==> src/rtl/proc_pkg.sv <==
// Shared constants for the simple processor: opcodes, IR field layout, GPR count.
// Imported by the datapath and by control_unit.
package proc_pkg;

    localparam int unsigned DEFAULT_WIDTH = 16;
    localparam int unsigned NUM_GPRS      = 8;
    localparam int unsigned IR_WIDTH      = 9;

    // IR layout: III (opcode) = [8:6], XXX = [5:3], YYY = [2:0]
    localparam int unsigned III_LSB = 6;
    localparam int unsigned XXX_LSB = 3;
    localparam int unsigned YYY_LSB = 0;
    localparam int unsigned FIELD_W = 3;

    typedef enum logic [2:0] {
        OP_MV  = 3'd0,
        OP_MVI = 3'd1,
        OP_ADD = 3'd2,
        OP_SUB = 3'd3
    } opcode_e;

    typedef enum logic {
        ALU_ADD = 1'b0,
        ALU_SUB = 1'b1
    } alu_op_e;

    function automatic logic [FIELD_W-1:0] ir_iii(input logic [IR_WIDTH-1:0] ir);
        return ir[III_LSB +: FIELD_W];
    endfunction

    function automatic logic [FIELD_W-1:0] ir_xxx(input logic [IR_WIDTH-1:0] ir);
        return ir[XXX_LSB +: FIELD_W];
    endfunction

    function automatic logic [FIELD_W-1:0] ir_yyy(input logic [IR_WIDTH-1:0] ir);
        return ir[YYY_LSB +: FIELD_W];
    endfunction

endpackage

==> src/rtl/proc_regn.sv <==
// Generic W-bit storage register with asynchronous active-low clear and load enable.
module proc_regn #(
    parameter int unsigned W = 16
) (
    input  logic         clock,
    input  logic         resetn,
    input  logic         load,
    input  logic [W-1:0] d,
    output logic [W-1:0] q
);

    always_ff @(posedge clock or negedge resetn) begin
        if (!resetn) begin
            q <= '0;
        end else if (load) begin
            q <= d;
        end
    end

endmodule

==> src/rtl/proc_datapath.sv <==
// Register-transfer datapath: R0..R7, A, G, IR, priority bus mux and add/sub unit.
// All sequencing comes from control_unit through the one-hot bus selects and load strobes.
module proc_datapath
    import proc_pkg::*;
#(
    parameter int unsigned WIDTH    = DEFAULT_WIDTH,
    parameter int unsigned NUM_REGS = NUM_GPRS
) (
    input  logic                      clock,
    input  logic                      resetn,
    input  logic [WIDTH-1:0]          din,
    input  logic                      ir_in,
    input  logic                      din_out,
    input  logic                      g_out,
    input  logic [NUM_REGS-1:0]       r_out,
    input  logic [NUM_REGS-1:0]       r_in,
    input  logic                      a_in,
    input  logic                      g_in,
    input  logic                      addsub,
    output logic [IR_WIDTH-1:0]       ir,
    output logic [WIDTH-1:0]          bus,
    output logic                      g_carry,
    output logic                      g_zero,
    output logic                      bus_conflict,
    output logic [NUM_REGS*WIDTH-1:0] regs_flat
);

    logic [WIDTH-1:0] r_q [NUM_REGS];
    logic [WIDTH-1:0] a_q;
    logic [WIDTH-1:0] g_q;
    logic [WIDTH:0]   sum;

    // General-purpose registers, each loading straight from the bus.
    for (genvar k = 0; k < NUM_REGS; k++) begin : g_gpr
        proc_regn #(
            .W (WIDTH)
        ) u_r (
            .clock  (clock),
            .resetn (resetn),
            .load   (r_in[k]),
            .d      (bus),
            .q      (r_q[k])
        );

        assign regs_flat[k*WIDTH +: WIDTH] = r_q[k];
    end

    proc_regn #(
        .W (WIDTH)
    ) u_a (
        .clock  (clock),
        .resetn (resetn),
        .load   (a_in),
        .d      (bus),
        .q      (a_q)
    );

    proc_regn #(
        .W (WIDTH)
    ) u_g (
        .clock  (clock),
        .resetn (resetn),
        .load   (g_in),
        .d      (sum[WIDTH-1:0]),
        .q      (g_q)
    );

    // IR is fed from din directly, never from the bus.
    proc_regn #(
        .W (IR_WIDTH)
    ) u_ir (
        .clock  (clock),
        .resetn (resetn),
        .load   (ir_in),
        .d      (din[IR_WIDTH-1:0]),
        .q      (ir)
    );

    // Lowest priority is assigned first so higher-priority drivers overwrite it.
    always_comb begin
        bus = '0;
        for (int k = int'(NUM_REGS) - 1; k >= 0; k--) begin
            if (r_out[k]) begin
                bus = r_q[k];
            end
        end
        if (g_out) begin
            bus = g_q;
        end
        if (din_out) begin
            bus = din;
        end
    end

    // A conflict is any driver seen after another driver is already active.
    always_comb begin
        logic seen;
        seen         = din_out;
        bus_conflict = seen & g_out;
        seen         = seen | g_out;
        for (int k = 0; k < int'(NUM_REGS); k++) begin
            bus_conflict = bus_conflict | (seen & r_out[k]);
            seen         = seen | r_out[k];
        end
    end

    always_comb begin
        if (addsub == ALU_SUB) begin
            sum = {1'b0, a_q} - {1'b0, bus};
        end else begin
            sum = {1'b0, a_q} + {1'b0, bus};
        end
    end

    always_ff @(posedge clock or negedge resetn) begin
        if (!resetn) begin
            g_carry <= 1'b0;
            g_zero  <= 1'b1;
        end else if (g_in) begin
            g_carry <= sum[WIDTH];
            g_zero  <= (sum[WIDTH-1:0] == '0);
        end
    end

endmodule

==> config.mk <==
export PLATFORM = ihp-sg13g2
export DESIGN_NAME = proc_datapath
export DESIGN_NICKNAME = d
export VERILOG_FILES = /design/src/rtl/proc_pkg.sv /design/src/rtl/proc_regn.sv /design/src/rtl/proc_datapath.sv
export SDC_FILE = /design/constraint.sdc
export NUM_CORES = 1
export LEC_CHECK = 0
export ABC_CLOCK_PERIOD_IN_PS = 3200
export BUFFER_PORTS_ARGS = -buffer_cell sg13g2_buf_2
export CORE_MARGIN = 25
export CORE_UTILIZATION = 32
export DETAILED_ROUTE_END_ITERATION = 10
export GPL_TIMING_DRIVEN = 0
export PLACE_DENSITY = 0.48
export REMOVE_ABC_BUFFERS = 1
export SYNTH_ARGS = -nofsm -noshare
export SYNTH_HDL_FRONTEND = slang
export SYNTH_HIERARCHICAL = 1
export SYNTH_SLANG_ARGS = --single-unit
==> constraint.sdc <==
create_clock -name clock -period 3.2 [get_ports clock]
set_input_delay 0.32 -clock clock [delete_from_list [all_inputs] [get_ports clock]]
set_output_delay 0.32 -clock clock [all_outputs]
set_load 0.05 [all_outputs]
==> impl_results.md, run 1 <==
- Status: complete, but fails checks
- Failing checks: fanout limit, setup timing
- Yosys top cell area share: 0.457
- Worst R2R Start: g_gpr[6].u_r/q[3]
- Initial drt markers: 450
- Placed Cells: 1214
- Sequential element share of the synthesized area: 0.457
- Clock-pin slew on the worst setup and hold paths: 0.03 ns
- Global placement routability congestion: 0.541
- Clk_skew: 0.0183 ns
- Static Leak: 2250 nW
- Final total power: 8.83 mW
- # IOs: 196
- Hold path depth: 2
- Post-route worst setup slack: -0.133 ns
- Final Max Tran Viols: 0
- Fmax: 0.300 GHz
- Worst hold endpoint: u_ir/q[2]
- Synthesized area per cell: 19.2 µm²
- First-pass DRT Iterations: 4
- Post-synthesis register bit count: 171
- Die ar.: 83800 µm²
- Yosys cell types: 37
- R2R Path End: g_zero
- DRC Markers: 0
- CP endpoint kind: flop
- Crit-path most repeated cell: buf_1
- Max-cap violations: 0
- Crit Path Category: primary input to flop
- # diodes: 0
- Critical path's largest stage delay: 0.20 ns
- Clock Path Buffers: 3
- Via count: 8540
- Simple logic cell fraction of the synthesized area: 0.137
- Synth area leaders: dfrbpq_1 46%, mux2_1 11%, mux2_2 6.5%
- Final instance area: 22200 µm²
- Final Hold Vio Count: 0
- Total global routing track utilization: 0.0838
- Cts bufs inserted: 49
- Final period util: 1.04
- N_taps: 0
- Worst-margin pin slew: 0.339 ns
- TritonCTS clock tree: built
- Die H: 289 µm
- Rel. slew slack: 0.865
- Non-filler cells, final: 1352
- Cell Pwr Density: 398 nW/µm²
- HP Start: din[2]
- Biggest fanout along the worst timing path: 8
- Antenna Nets Post-Route: 0
- Reg2Reg Depth: 25
- Clock insertion delay at the later pin of the skew report: 0.38 ns
- Worst min path class: primary input to flop
- Endpoints failing setup: 5
- R2r setup slk: -0.08 ns
- Slowest stage cell on the critical path: nor3_2
- First-pass GRT wire length: 78000 µm
- Vias per Instance: 6.32
- RSZ-0062 raised after global routing: yes
- Area leader, netlist: dfrbpq_1
- Drt wl/cell: 40.3 µm
- Share of post-route cells with drive strength above 1: 0.289
- Req. time, crit path: 3.44 ns
- Vias in the first global route: 9010
- Sink Count: 171
- Worst setup SP type: primary input
- Row count: 62
- Synthesized cell area: 18300 µm²
- Tmin final: 3.33 ns
- Initial antenna violation count: 0
- Die X: 289 µm
- Primary FF master, synth: dfrbpq_1
- Starting density of the core: 0.328
- Peak supply drop: 7.20 mV
- Synth Warn #: 14
- DP Area: 19600 µm²
- Compound-Gate Fraction of Synth Area: 0.107
- H-Tree Depth: 5
- # port buffers: 195
- Main combinational cell family by area after synthesis: multiplexers
- Clock Tree Root: buf_8
- Area Overhead vs Synth: 21.0%
- Core area: 55900 µm²
- CP arrival: 3.57 ns
- Post-synthesis xor/xnor area fraction: 0.0269
- Largest net degree at the start of global routing: 17
- GR Overflow Total: 0
- Nets: 1383
- Multiplexer share of the synthesized area: 0.178
- DP Wirelength: 42800 µm
- DRT Wirelength: 54500 µm
- Post-Syn Instances: 957
- Max-fanout violation count: 1
==> Yosys cell counts (all sizes together) (11+ instances only) <==
master and n:
a21oi 67, nand4 13, nor2 45, mux2 174, a22oi 14, nor3 30
nor2b 26, nor4 12, dfrbpq 171, a21o 27, and3 11, buf 65
xnor2 28, nand3 21, nand2b 14, a221oi 26, inv 59, o21ai 52
nand2 44, and2 23
==> layout by cell type, fill, tap and decap left out, drive strengths merged, types with 13 or more instances in the layout <==
master,count
buf,449
dfrbpq,171
xnor2,28
and2,23
nand2,44
nor3,30
nand2b,14
a21oi,67
inv,70
a221oi,26
nand3,21
nor2,45
mux2,174
a21o,27
o21ai,52
a22oi,14
nand4,13
nor2b,26
==> cell type report <==
| cell class | instances | area, µm² |
|---|---|---|
| clock buffer | 49 | 1500 |
| multi-input combinational | 662 | 8420 |
| inverter | 59 | 337 |
| sequential | 171 | 8380 |
| fill | 3484 | 33700 |
| timing repair buffer | 400 | 3510 |
| clock inverter | 11 | 59.9 |
==> where the power goes <==
part | total (mW) | switching [mW] | internal [mW]
combinational | 2.72 | 1.69 | 1.04
clock | 2.29 | 0.797 | 1.50
sequential | 3.82 | 0.257 | 3.56
total | 8.83 | 2.74 | 6.09
==> stage by stage <==
step                      hold slack (ns)  utilization  setup WS (ns)  setup TNS [ns]
after CTS                           0.113        0.395        -0.0730          -0.198
after global routing                0.122        0.397         -0.368           -1.91
after floorplan                     0.298            -        -0.0479         -0.0583
after global placement              0.298        0.335          -1.14           -7.63
final                               0.149        0.397         -0.133          -0.552
after detailed placement            0.304        0.351          -1.80          -16.24
==> sequential cells by signal, indices dropped and copies added, names as in the netlist <==
| signal | count |
|---|---|
| u_g/q | 16 |
| g_zero | 1 |
| g_gpr.u_r/q | 128 |
| u_a/q | 16 |
| g_carry | 1 |
| u_ir/q | 9 |
==> worst max-delay path, delay by kind of cell <==
kind                   cells  cell delay (ns)
buffers and inverters     12             1.19
AOI/OAI and AO/OA          4             0.41
and+or+nand+nor           13             1.64
==> per-layer routing <==
layer	wire, µm	global-route usage	vias up	part of all wire
Metal2	27100	0.194	4089	0.50
Metal3	26300	0.146	149	0.48
Metal5	0	0	-	0
Metal1	-	-	4302	-
Metal4	1060	0	0	0.019
==> cells by family (layout without fill, tap and decap cells) <==
| logic type | after synthesis | in the layout |
|---|---|---|
| AND/OR/NAND/NOR | 268 | 268 |
| AO/OA/AOI/OAI | 186 | 186 |
| multiplexers | 174 | 174 |
| flip-flops | 171 | 171 |
| buffers and inverters | 124 | 519 |
| XOR/XNOR | 34 | 34 |
==> how the worst max path moves through the flow <==
stage | from | cells after the start | slack (ns) | to
2_1_floorplan | r_out[7] | 19 | -0.05 | u_g/q[15]
3_3_place_gp | r_out[6] | 21 | -1.14 | u_g/q[15]
3_5_place_dp | r_out[6] | 27 | -1.80 | u_g/q[15]
4_1_cts | g_gpr[6].u_r/q[3] | 26 | -0.07 | g_carry
5_1_grt | g_gpr[6].u_r/q[3] | 25 | -0.37 | g_zero
6_report | din_out | 29 | -0.13 | g_zero
==> repair_timing <==
| item | 4_1_cts | 5_1_grt |
|---|---|---|
| setup endpoints to repair | 13 | 7 |
| pin swaps | 42 | 40 |
| hold buffers | 0 | 0 |
| gates resized for setup | 78 | 11 |
| setup buffers | 86 | 22 |
Power figures use the tool's default switching activity.
==> run 2, diff against run 1 <==
ABC_CLOCK_PERIOD_IN_PS = 4100   (was 3200)
PLACE_DENSITY = not set   (was 0.48)
clock period = 4.1 ns   (was 3.2 ns; I/O delays follow)
==> run 2 against run 1 <==
Net effect:
- critical endpoint is now u_g/q[15]
- utilization decreased by 1.6 points
- highest routed layer is now Metal5
- the flow finishes with violations (fanout limit)
- count of clock-buffer cells in the layout unchanged
- die area unchanged
- first-iteration DRC count increased by 8.9%
- routed wire length decreased by 6.2%
- via count decreased by 1.6%
- flip-flop and latch count unchanged
- non-clock buffer count decreased by 72
- cell area decreased by 4.0%
==> impl_results.md, run 2 (synthesized netlist as in run 1, its figures left out) <==
- Row count: 62 (unchanged)
- Worst hold endpoint: u_ir/q[8]
- # IOs: 196 (unchanged)
- Vias in the first global route: 8684 (-3.6%)
- Static Leak: 2300 nW (+2.3%)
- DR WL Metal3: 24700 µm (-6.2%)
- Global placement routability congestion: 0.556 (+2.7%)
- Reg2Reg Depth: 21 (-16%)
- Max-cap violations: 0 (unchanged)
- Worst-margin pin slew: 0.341 ns (+0.00225 ns)
- R2R Path End: u_g/q[15]
- Sink Count: 171 (unchanged)
- Clock insertion delay at the later pin of the skew report: 0.37 ns (about the same)
- Final Max Tran Viols: 0 (unchanged)
- Metal4 wire length: 1540 µm (+46%)
- Vias per Instance: 6.57 (+3.9%)
- Commonest cells after routing, fill and taps aside: 208 x buf_2, 171 x dfrbpq_1, 118 x buf_1
- Cts bufs inserted: 49 (unchanged)
- Nets: 1311 (-5.2%)
- Core area: 55900 µm² (unchanged)
- Die H: 289 µm (unchanged)
- Clock-pin slew on the worst setup and hold paths: 0.03 ns (about the same)
- Total negative slack: 0 ns (+0.552 ns)
- Crit Path Category: primary input to flop
- Final Util: 0.381 (-0.0160)
- Regs by FF count: g_gpr.u_r/q x128, u_a/q x16, u_g/q x16
- Die ar.: 83800 µm² (unchanged)
- Via count: 8404 (-1.6%)
- Starting density of the core: 0.328 (unchanged)
- Die X: 289 µm (unchanged)
- DP Wirelength: 41900 µm (-2.0%)
- CP endpoint kind: flop
- Failing checks: fanout limit
- First-pass GRT wire length: 72900 µm (-6.5%)
- Tmin final: 3.87 ns
- Post-route Metal2 wirelength: 24900 µm (-8.3%)
- Worst setup SP type: primary input
- Biggest fanout along the worst timing path: 8 (unchanged)
- R2r setup slk: 0.55 ns (+0.63 ns)
- Endpoints failing setup: 0 (-5)
- Post-CTS Hold Buffers: 0 (unchanged)
- Final total power: 6.71 mW (-24%)
- Most flops, register: g_gpr.u_r/q
- N_taps: 0 (unchanged)
- Share of post-route cells with drive strength above 1: 0.265 (-0.0244)
- Cell Pwr Density: 315 nW/µm² (-21%)
- Initial drt markers: 490 (+8.9%)
- Clk_skew: 0.00792 ns (-0.0104 ns)
- Drt wl/cell: 40.0 µm (-0.88%)
- Req. time, crit path: 4.35 ns (+0.91 ns)
- HP Start: din[8]
- Worst R2R Start: g_gpr[6].u_r/q[3]
- Antenna Nets Post-Route: 0 (unchanged)
- Largest register FFs: 128 (unchanged)
- Rel. slew slack: 0.864 (-0.000899)
- CP arrival: 4.12 ns (+0.55 ns)
- Final Hold Vio Count: 0 (unchanged)
- Hold slack: 0.240 ns (+0.0911 ns)
- TritonCTS clock tree: built
- Commonest non-fill, non-tap cell in the layout: buf_2
- Critical Path Start: r_out[5]
- Fmax: 0.259 GHz
- Final period util: 0.943
- Initial antenna violation count: 0 (unchanged)
- Max-fanout violation count: 1 (unchanged)
- DRT Wirelength: 51100 µm (-6.2%)
- # port buffers: 195 (unchanged)
- Peak supply drop: 4.30 mV (-40%)
- Area Overhead vs Synth: 16.2%
- H-Tree Depth: 5 (unchanged)
- Largest net degree at the start of global routing: 17 (unchanged)
- Clock Tree Root: buf_8
- Clock Path Buffers: 3 (unchanged)
- GR Overflow Total: 0 (unchanged)
- Hold path depth: 2 (unchanged)
- DRC Markers: 0 (unchanged)
- Total global routing track utilization: 0.0780 (-0.00572)
- Status: complete, but fails checks
- Worst min path class: primary input to flop
- First-pass DRT Iterations: 5 (+1)
- # diodes: 0 (unchanged)
## run 2: final cells by class
cell class	count	area, µm²
Inverter	59	332
Timing Repair Buffer	328	2770
Fill cell	3470	34600
Clock inverter	11	59.9
Multi-Input combinational cell	662	8270
Sequential cell	171	8380
Clock buffer	49	1500
## run 2: repair_timing
item / 4_1_cts / 5_1_grt
resized for setup: 5 / 17
setup buffers: 5 / 4
setup endpoints to repair: 6 / 5
pin swaps: 3 / 3
## run 2: worst max path at each step
stage	endpoint	slack, ns
2_1_floorplan	u_g/q[15]	0.76
3_3_place_gp	u_g/q[15]	-0.17
3_5_place_dp	u_g/q[15]	-0.78
4_1_cts	u_g/q[15]	0.06
5_1_grt	u_g/q[15]	-0.03
6_report	u_g/q[15]	0.23
## run 2: stage by stage
| step | area [µm²] | worst slack [ns] | std cells |
|---|---|---|---|
| 2_1_floorplan | 16900 | 0.762 | 892 |
| 3_3_place_gp | 18700 | -0.169 | 1087 |
| 3_5_place_dp | 19600 | -0.780 | 1214 |
| 4_1_cts | 21200 | 0.0615 | 1278 |
| 5_1_grt | 21300 | -0.0288 | 1280 |
| 6_report | 21300 | 0.233 | 1280 |
## run 2: metal layers
| layer | part of all wire | vias to the layer above | global-route usage |
|---|---|---|---|
| Metal3 | 0.48 | 234 | 0.137 |
| Metal1 | - | 4169 | - |
| Metal5 | 0.00092 | - | 0 |
| Metal2 | 0.49 | 3995 | 0.176 |
| Metal4 | 0.030 | 6 | 0.00252 |
## run 2: worst max-delay path, stage by stage
cell      delay, ns
buf_2          0.06
buf_1          0.15
buf_4          0.14
buf_2          0.14
a21o_1         0.12
a21o_1         0.11
a221oi_1       0.22
nor2_1         0.10
nor2b_2        0.13
inv_4          0.10
buf_2          0.15
nor4_2         0.18
nand4_1        0.22
nor4_2         0.19
and2_1         0.15
nand3_1        0.17
and3_1         0.17
o21ai_1        0.28
nand3_1        0.15
nor3_1         0.17
or3_1          0.15
nor4_1         0.05
nor3_1         0.19
inv_1          0.06
mux2_2         0.14
## run 2: report_power, final
part / internal [mW] / total, mW / switching [mW]
logic: 0.717 / 1.97 / 1.26
registers: 2.78 / 2.98 / 0.202
clock network: 1.17 / 1.76 / 0.589
total: 4.66 / 6.71 / 2.05
==> run 3, diff against run 2 <==
CORE_ASPECT_RATIO = 1.1   (was not set)
RECOVER_POWER = 100   (was not set)
==> run 3 against run 2 <==
Net effect:
- the run still ends with fanout limit unresolved
- flip-flop and latch count did not move
- clock skew rose by 0.0044 ns
- critical path depth did not move
- fmax fell by 0.87%
- hold slack got worse by 0.0017 ns
- non-clock buffer count rose by 9
- routed wire length rose by 2.5%
- utilization fell by 0.89 points
- cell area fell by 0.83%
- first-iteration DRC count fell by 8.2%
==> impl_results.md, run 3 (synthesized netlist as in run 1, its figures left out) <==
- Status: complete, but fails checks
- Failing checks: fanout limit
- DP Area: 19600 µm² (about the same)
- CP endpoint kind: flop
- Worst hold endpoint: u_ir/q[0]
- Drt wl/cell: 40.7 µm (+1.8%)
- Total global routing track utilization: 0.0811 (+0.00302)
- Static Leak: 2340 nW (+1.6%)
- Initial drt markers: 450 (-8.2%)
- Rel. slew slack: 0.861 (-0.00277)
- Commonest non-fill, non-tap cell in the layout: buf_1
- Vias in the first global route: 8751 (+0.77%)
- Global placement routability congestion: 0.547 (-1.6%)
- Final period util: 0.951 (+0.00823)
- Tmin final: 3.90 ns (+0.0338 ns)
- Clk_skew: 0.0123 ns (+0.00437 ns)
- Antenna Nets Post-Route: 0 (unchanged)
- Final Hold Vio Count: 0 (unchanged)
- Reg area: 8380 µm² (unchanged)
- DRT Wirelength: 52400 µm (+2.5%)
- TritonCTS clock tree: built
- N_taps: 0 (unchanged)
- Post-route Metal2 wirelength: 26200 µm (+5.4%)
- DR WL Metal3: 24800 µm (+0.68%)
- Cell Pwr Density: 316 nW/µm² (+0.28%)
- Req. time, crit path: 4.36 ns (about the same)
- # IOs: 196 (unchanged)
- R2r setup slk: 0.53 ns (-0.02 ns)
- Biggest fanout along the worst timing path: 8 (unchanged)
- Core area: 56800 µm² (+1.5%)
- Peak supply drop: 2.88 mV (-33%)
- Initial antenna violation count: 0 (unchanged)
- Hold path depth: 2 (unchanged)
- Max-fanout violation count: 1 (unchanged)
- Via count: 8531 (+1.5%)
- Clock insertion delay at the later pin of the skew report: 0.38 ns (about the same)
- Post-CTS Hold Buffers: 0 (unchanged)
- Area Overhead vs Synth: 15.2%
- R2R Path End: u_g/q[15]
- Most flops, register: g_gpr.u_r/q
- # diodes: 0 (unchanged)
- Sink Count: 171 (unchanged)
- Clock-pin slew on the worst setup and hold paths: 0.03 ns (about the same)
- First-pass GRT wire length: 74100 µm (+1.7%)
- Commonest cells after routing, fill and taps aside: 287 x buf_1, 171 x dfrbpq_1, 114 x mux2_1
- Area of the multi-input gates: 8290 µm² (+0.24%)
- Fmax: 0.256 GHz (-0.87%)
- Worst min path class: primary input to flop
- Dpl ws: -0.898 ns (-0.118 ns)
- HP Start: din[0]
- Die H: 301 µm (+4.0%)
- Worst setup SP type: primary input
- GR Overflow Total: 0 (unchanged)
- Starting density of the core: 0.323 (-0.00493)
- Die X: 278 µm (-3.8%)
- Largest net degree at the start of global routing: 17 (unchanged)
- Cts bufs inserted: 49 (unchanged)
- Nets: 1320 (+0.69%)
- Clock Path Buffers: 3 (unchanged)
- Die ar.: 83800 µm² (about the same)
- CP arrival: 4.16 ns (+0.04 ns)
- # port buffers: 195 (unchanged)
- Share of post-route cells with drive strength above 1: 0.140 (-0.124)
- Worst-margin pin slew: 0.348 ns (+0.00695 ns)
- Row count: 66 (+6.5%)
- DP Wirelength: 42400 µm (+1.2%)
- Endpoints failing setup: 0 (unchanged)
- First-pass DRT Iterations: 4 (-1)
- H-Tree Depth: 5 (unchanged)
- Crit Path Category: primary input to flop
- Clock Tree Root: buf_8
- DRC Markers: 0 (unchanged)
- FILL cells: 3643 (+5.0%)
- Largest register FFs: 128 (unchanged)
- Final instance area: 21100 µm² (-0.83%)
- Max-cap violations: 0 (unchanged)
- Vias per Instance: 6.62 (+0.80%)
- Metal4 wire length: 1330 µm (-14%)
- Final Max Tran Viols: 0 (unchanged)
- Post-route worst setup slack: 0.199 ns (-0.0338 ns)
- Reg2Reg Depth: 23 (+9.5%)
- Regs by FF count: g_gpr.u_r/q x128, u_a/q x16, u_g/q x16
- Worst R2R Start: g_gpr[6].u_r/q[3]
run 3: changes by cell type in the layout (fill, tap and decap cells not counted), moves of 2 or more:
cell | previous run | this run
buf_1 | 118 | 287
buf_2 | 208 | 45
buf_4 | 2 | 4
nor3_1 | 24 | 21
nor3_2 | 6 | 9
run 3: metrics by stage:
step	util	hold slack, ns	power, mW	instances	setup TNS, ns
final	0.372	0.238	6.67	1289	0
after global routing	0.372	0.221	6.94	1289	-0.0649
after CTS	0.375	0.210	6.74	1278	0
after detailed placement	0.346	0.310	4.96	1215	-5.17
after global placement	0.329	0.306	4.88	1087	-0.457
after floorplan	-	0.298	4.27	892	0
run 3: worst max path at each step:
stage	start	end	slack, ns	cells after the start
2_1_floorplan	r_out[7]	u_g/q[15]	0.76	19
3_3_place_gp	r_out[6]	u_g/q[15]	-0.17	20
3_5_place_dp	g_out	u_g/q[15]	-0.90	27
4_1_cts	r_out[6]	u_g/q[15]	0.007	28
5_1_grt	r_out[6]	u_g/q[15]	-0.04	26
6_report	r_out[0]	u_g/q[15]	0.20	25
run 3: repair_timing:
| item | in CTS | in global routing |
|---|---|---|
| setup buffers | 3 | 14 |
| pin swaps | 2 | 10 |
| setup endpoints to repair | 7 | 6 |
| gates resized for setup | 12 | 14 |
| cloned | 0 | 0 |
run 3: worst max-delay path, cell delays in order:
cell	delay [ns]
buf_1	0.11
buf_1	0.24
buf_2	0.20
nor2b_1	0.13
a22oi_1	0.11
a221oi_1	0.16
nor3_2	0.18
inv_2	0.06
buf_1	0.16
nor4_2	0.26
nand4_1	0.17
buf_2	0.13
nor4_2	0.22
and2_1	0.16
nand3_1	0.17
o21ai_1	0.17
xor2_1	0.16
buf_2	0.15
nand3_1	0.12
nor3_2	0.13
or3_1	0.14
nor4_1	0.06
nor3_2	0.13
inv_1	0.06
mux2_2	0.13
run 3: layer usage:
| metal | track usage | part of all wire | up-vias |
|---|---|---|---|
| Metal1 | - | - | 4172 |
| Metal2 | 0.189 | 0.50 | 4136 |
| Metal3 | 0.138 | 0.47 | 221 |
| Metal4 | 0.00170 | 0.025 | 2 |
| Metal5 | 0 | 0.00078 | - |
run 3: layout make-up:
type	instances	share of cell area
Clock buffer	49	0.0712
Timing Repair Buffer	337	0.122
Sequential cell	171	0.396
Clock inverter	11	0.00283
Inverter	59	0.0158
Multi-Input combinational cell	662	0.392
run 3: report_power, final:
part | internal, mW | switching, mW
Combinational | 0.664 | 1.27
Sequential | 2.78 | 0.197
Clock | 1.17 | 0.596
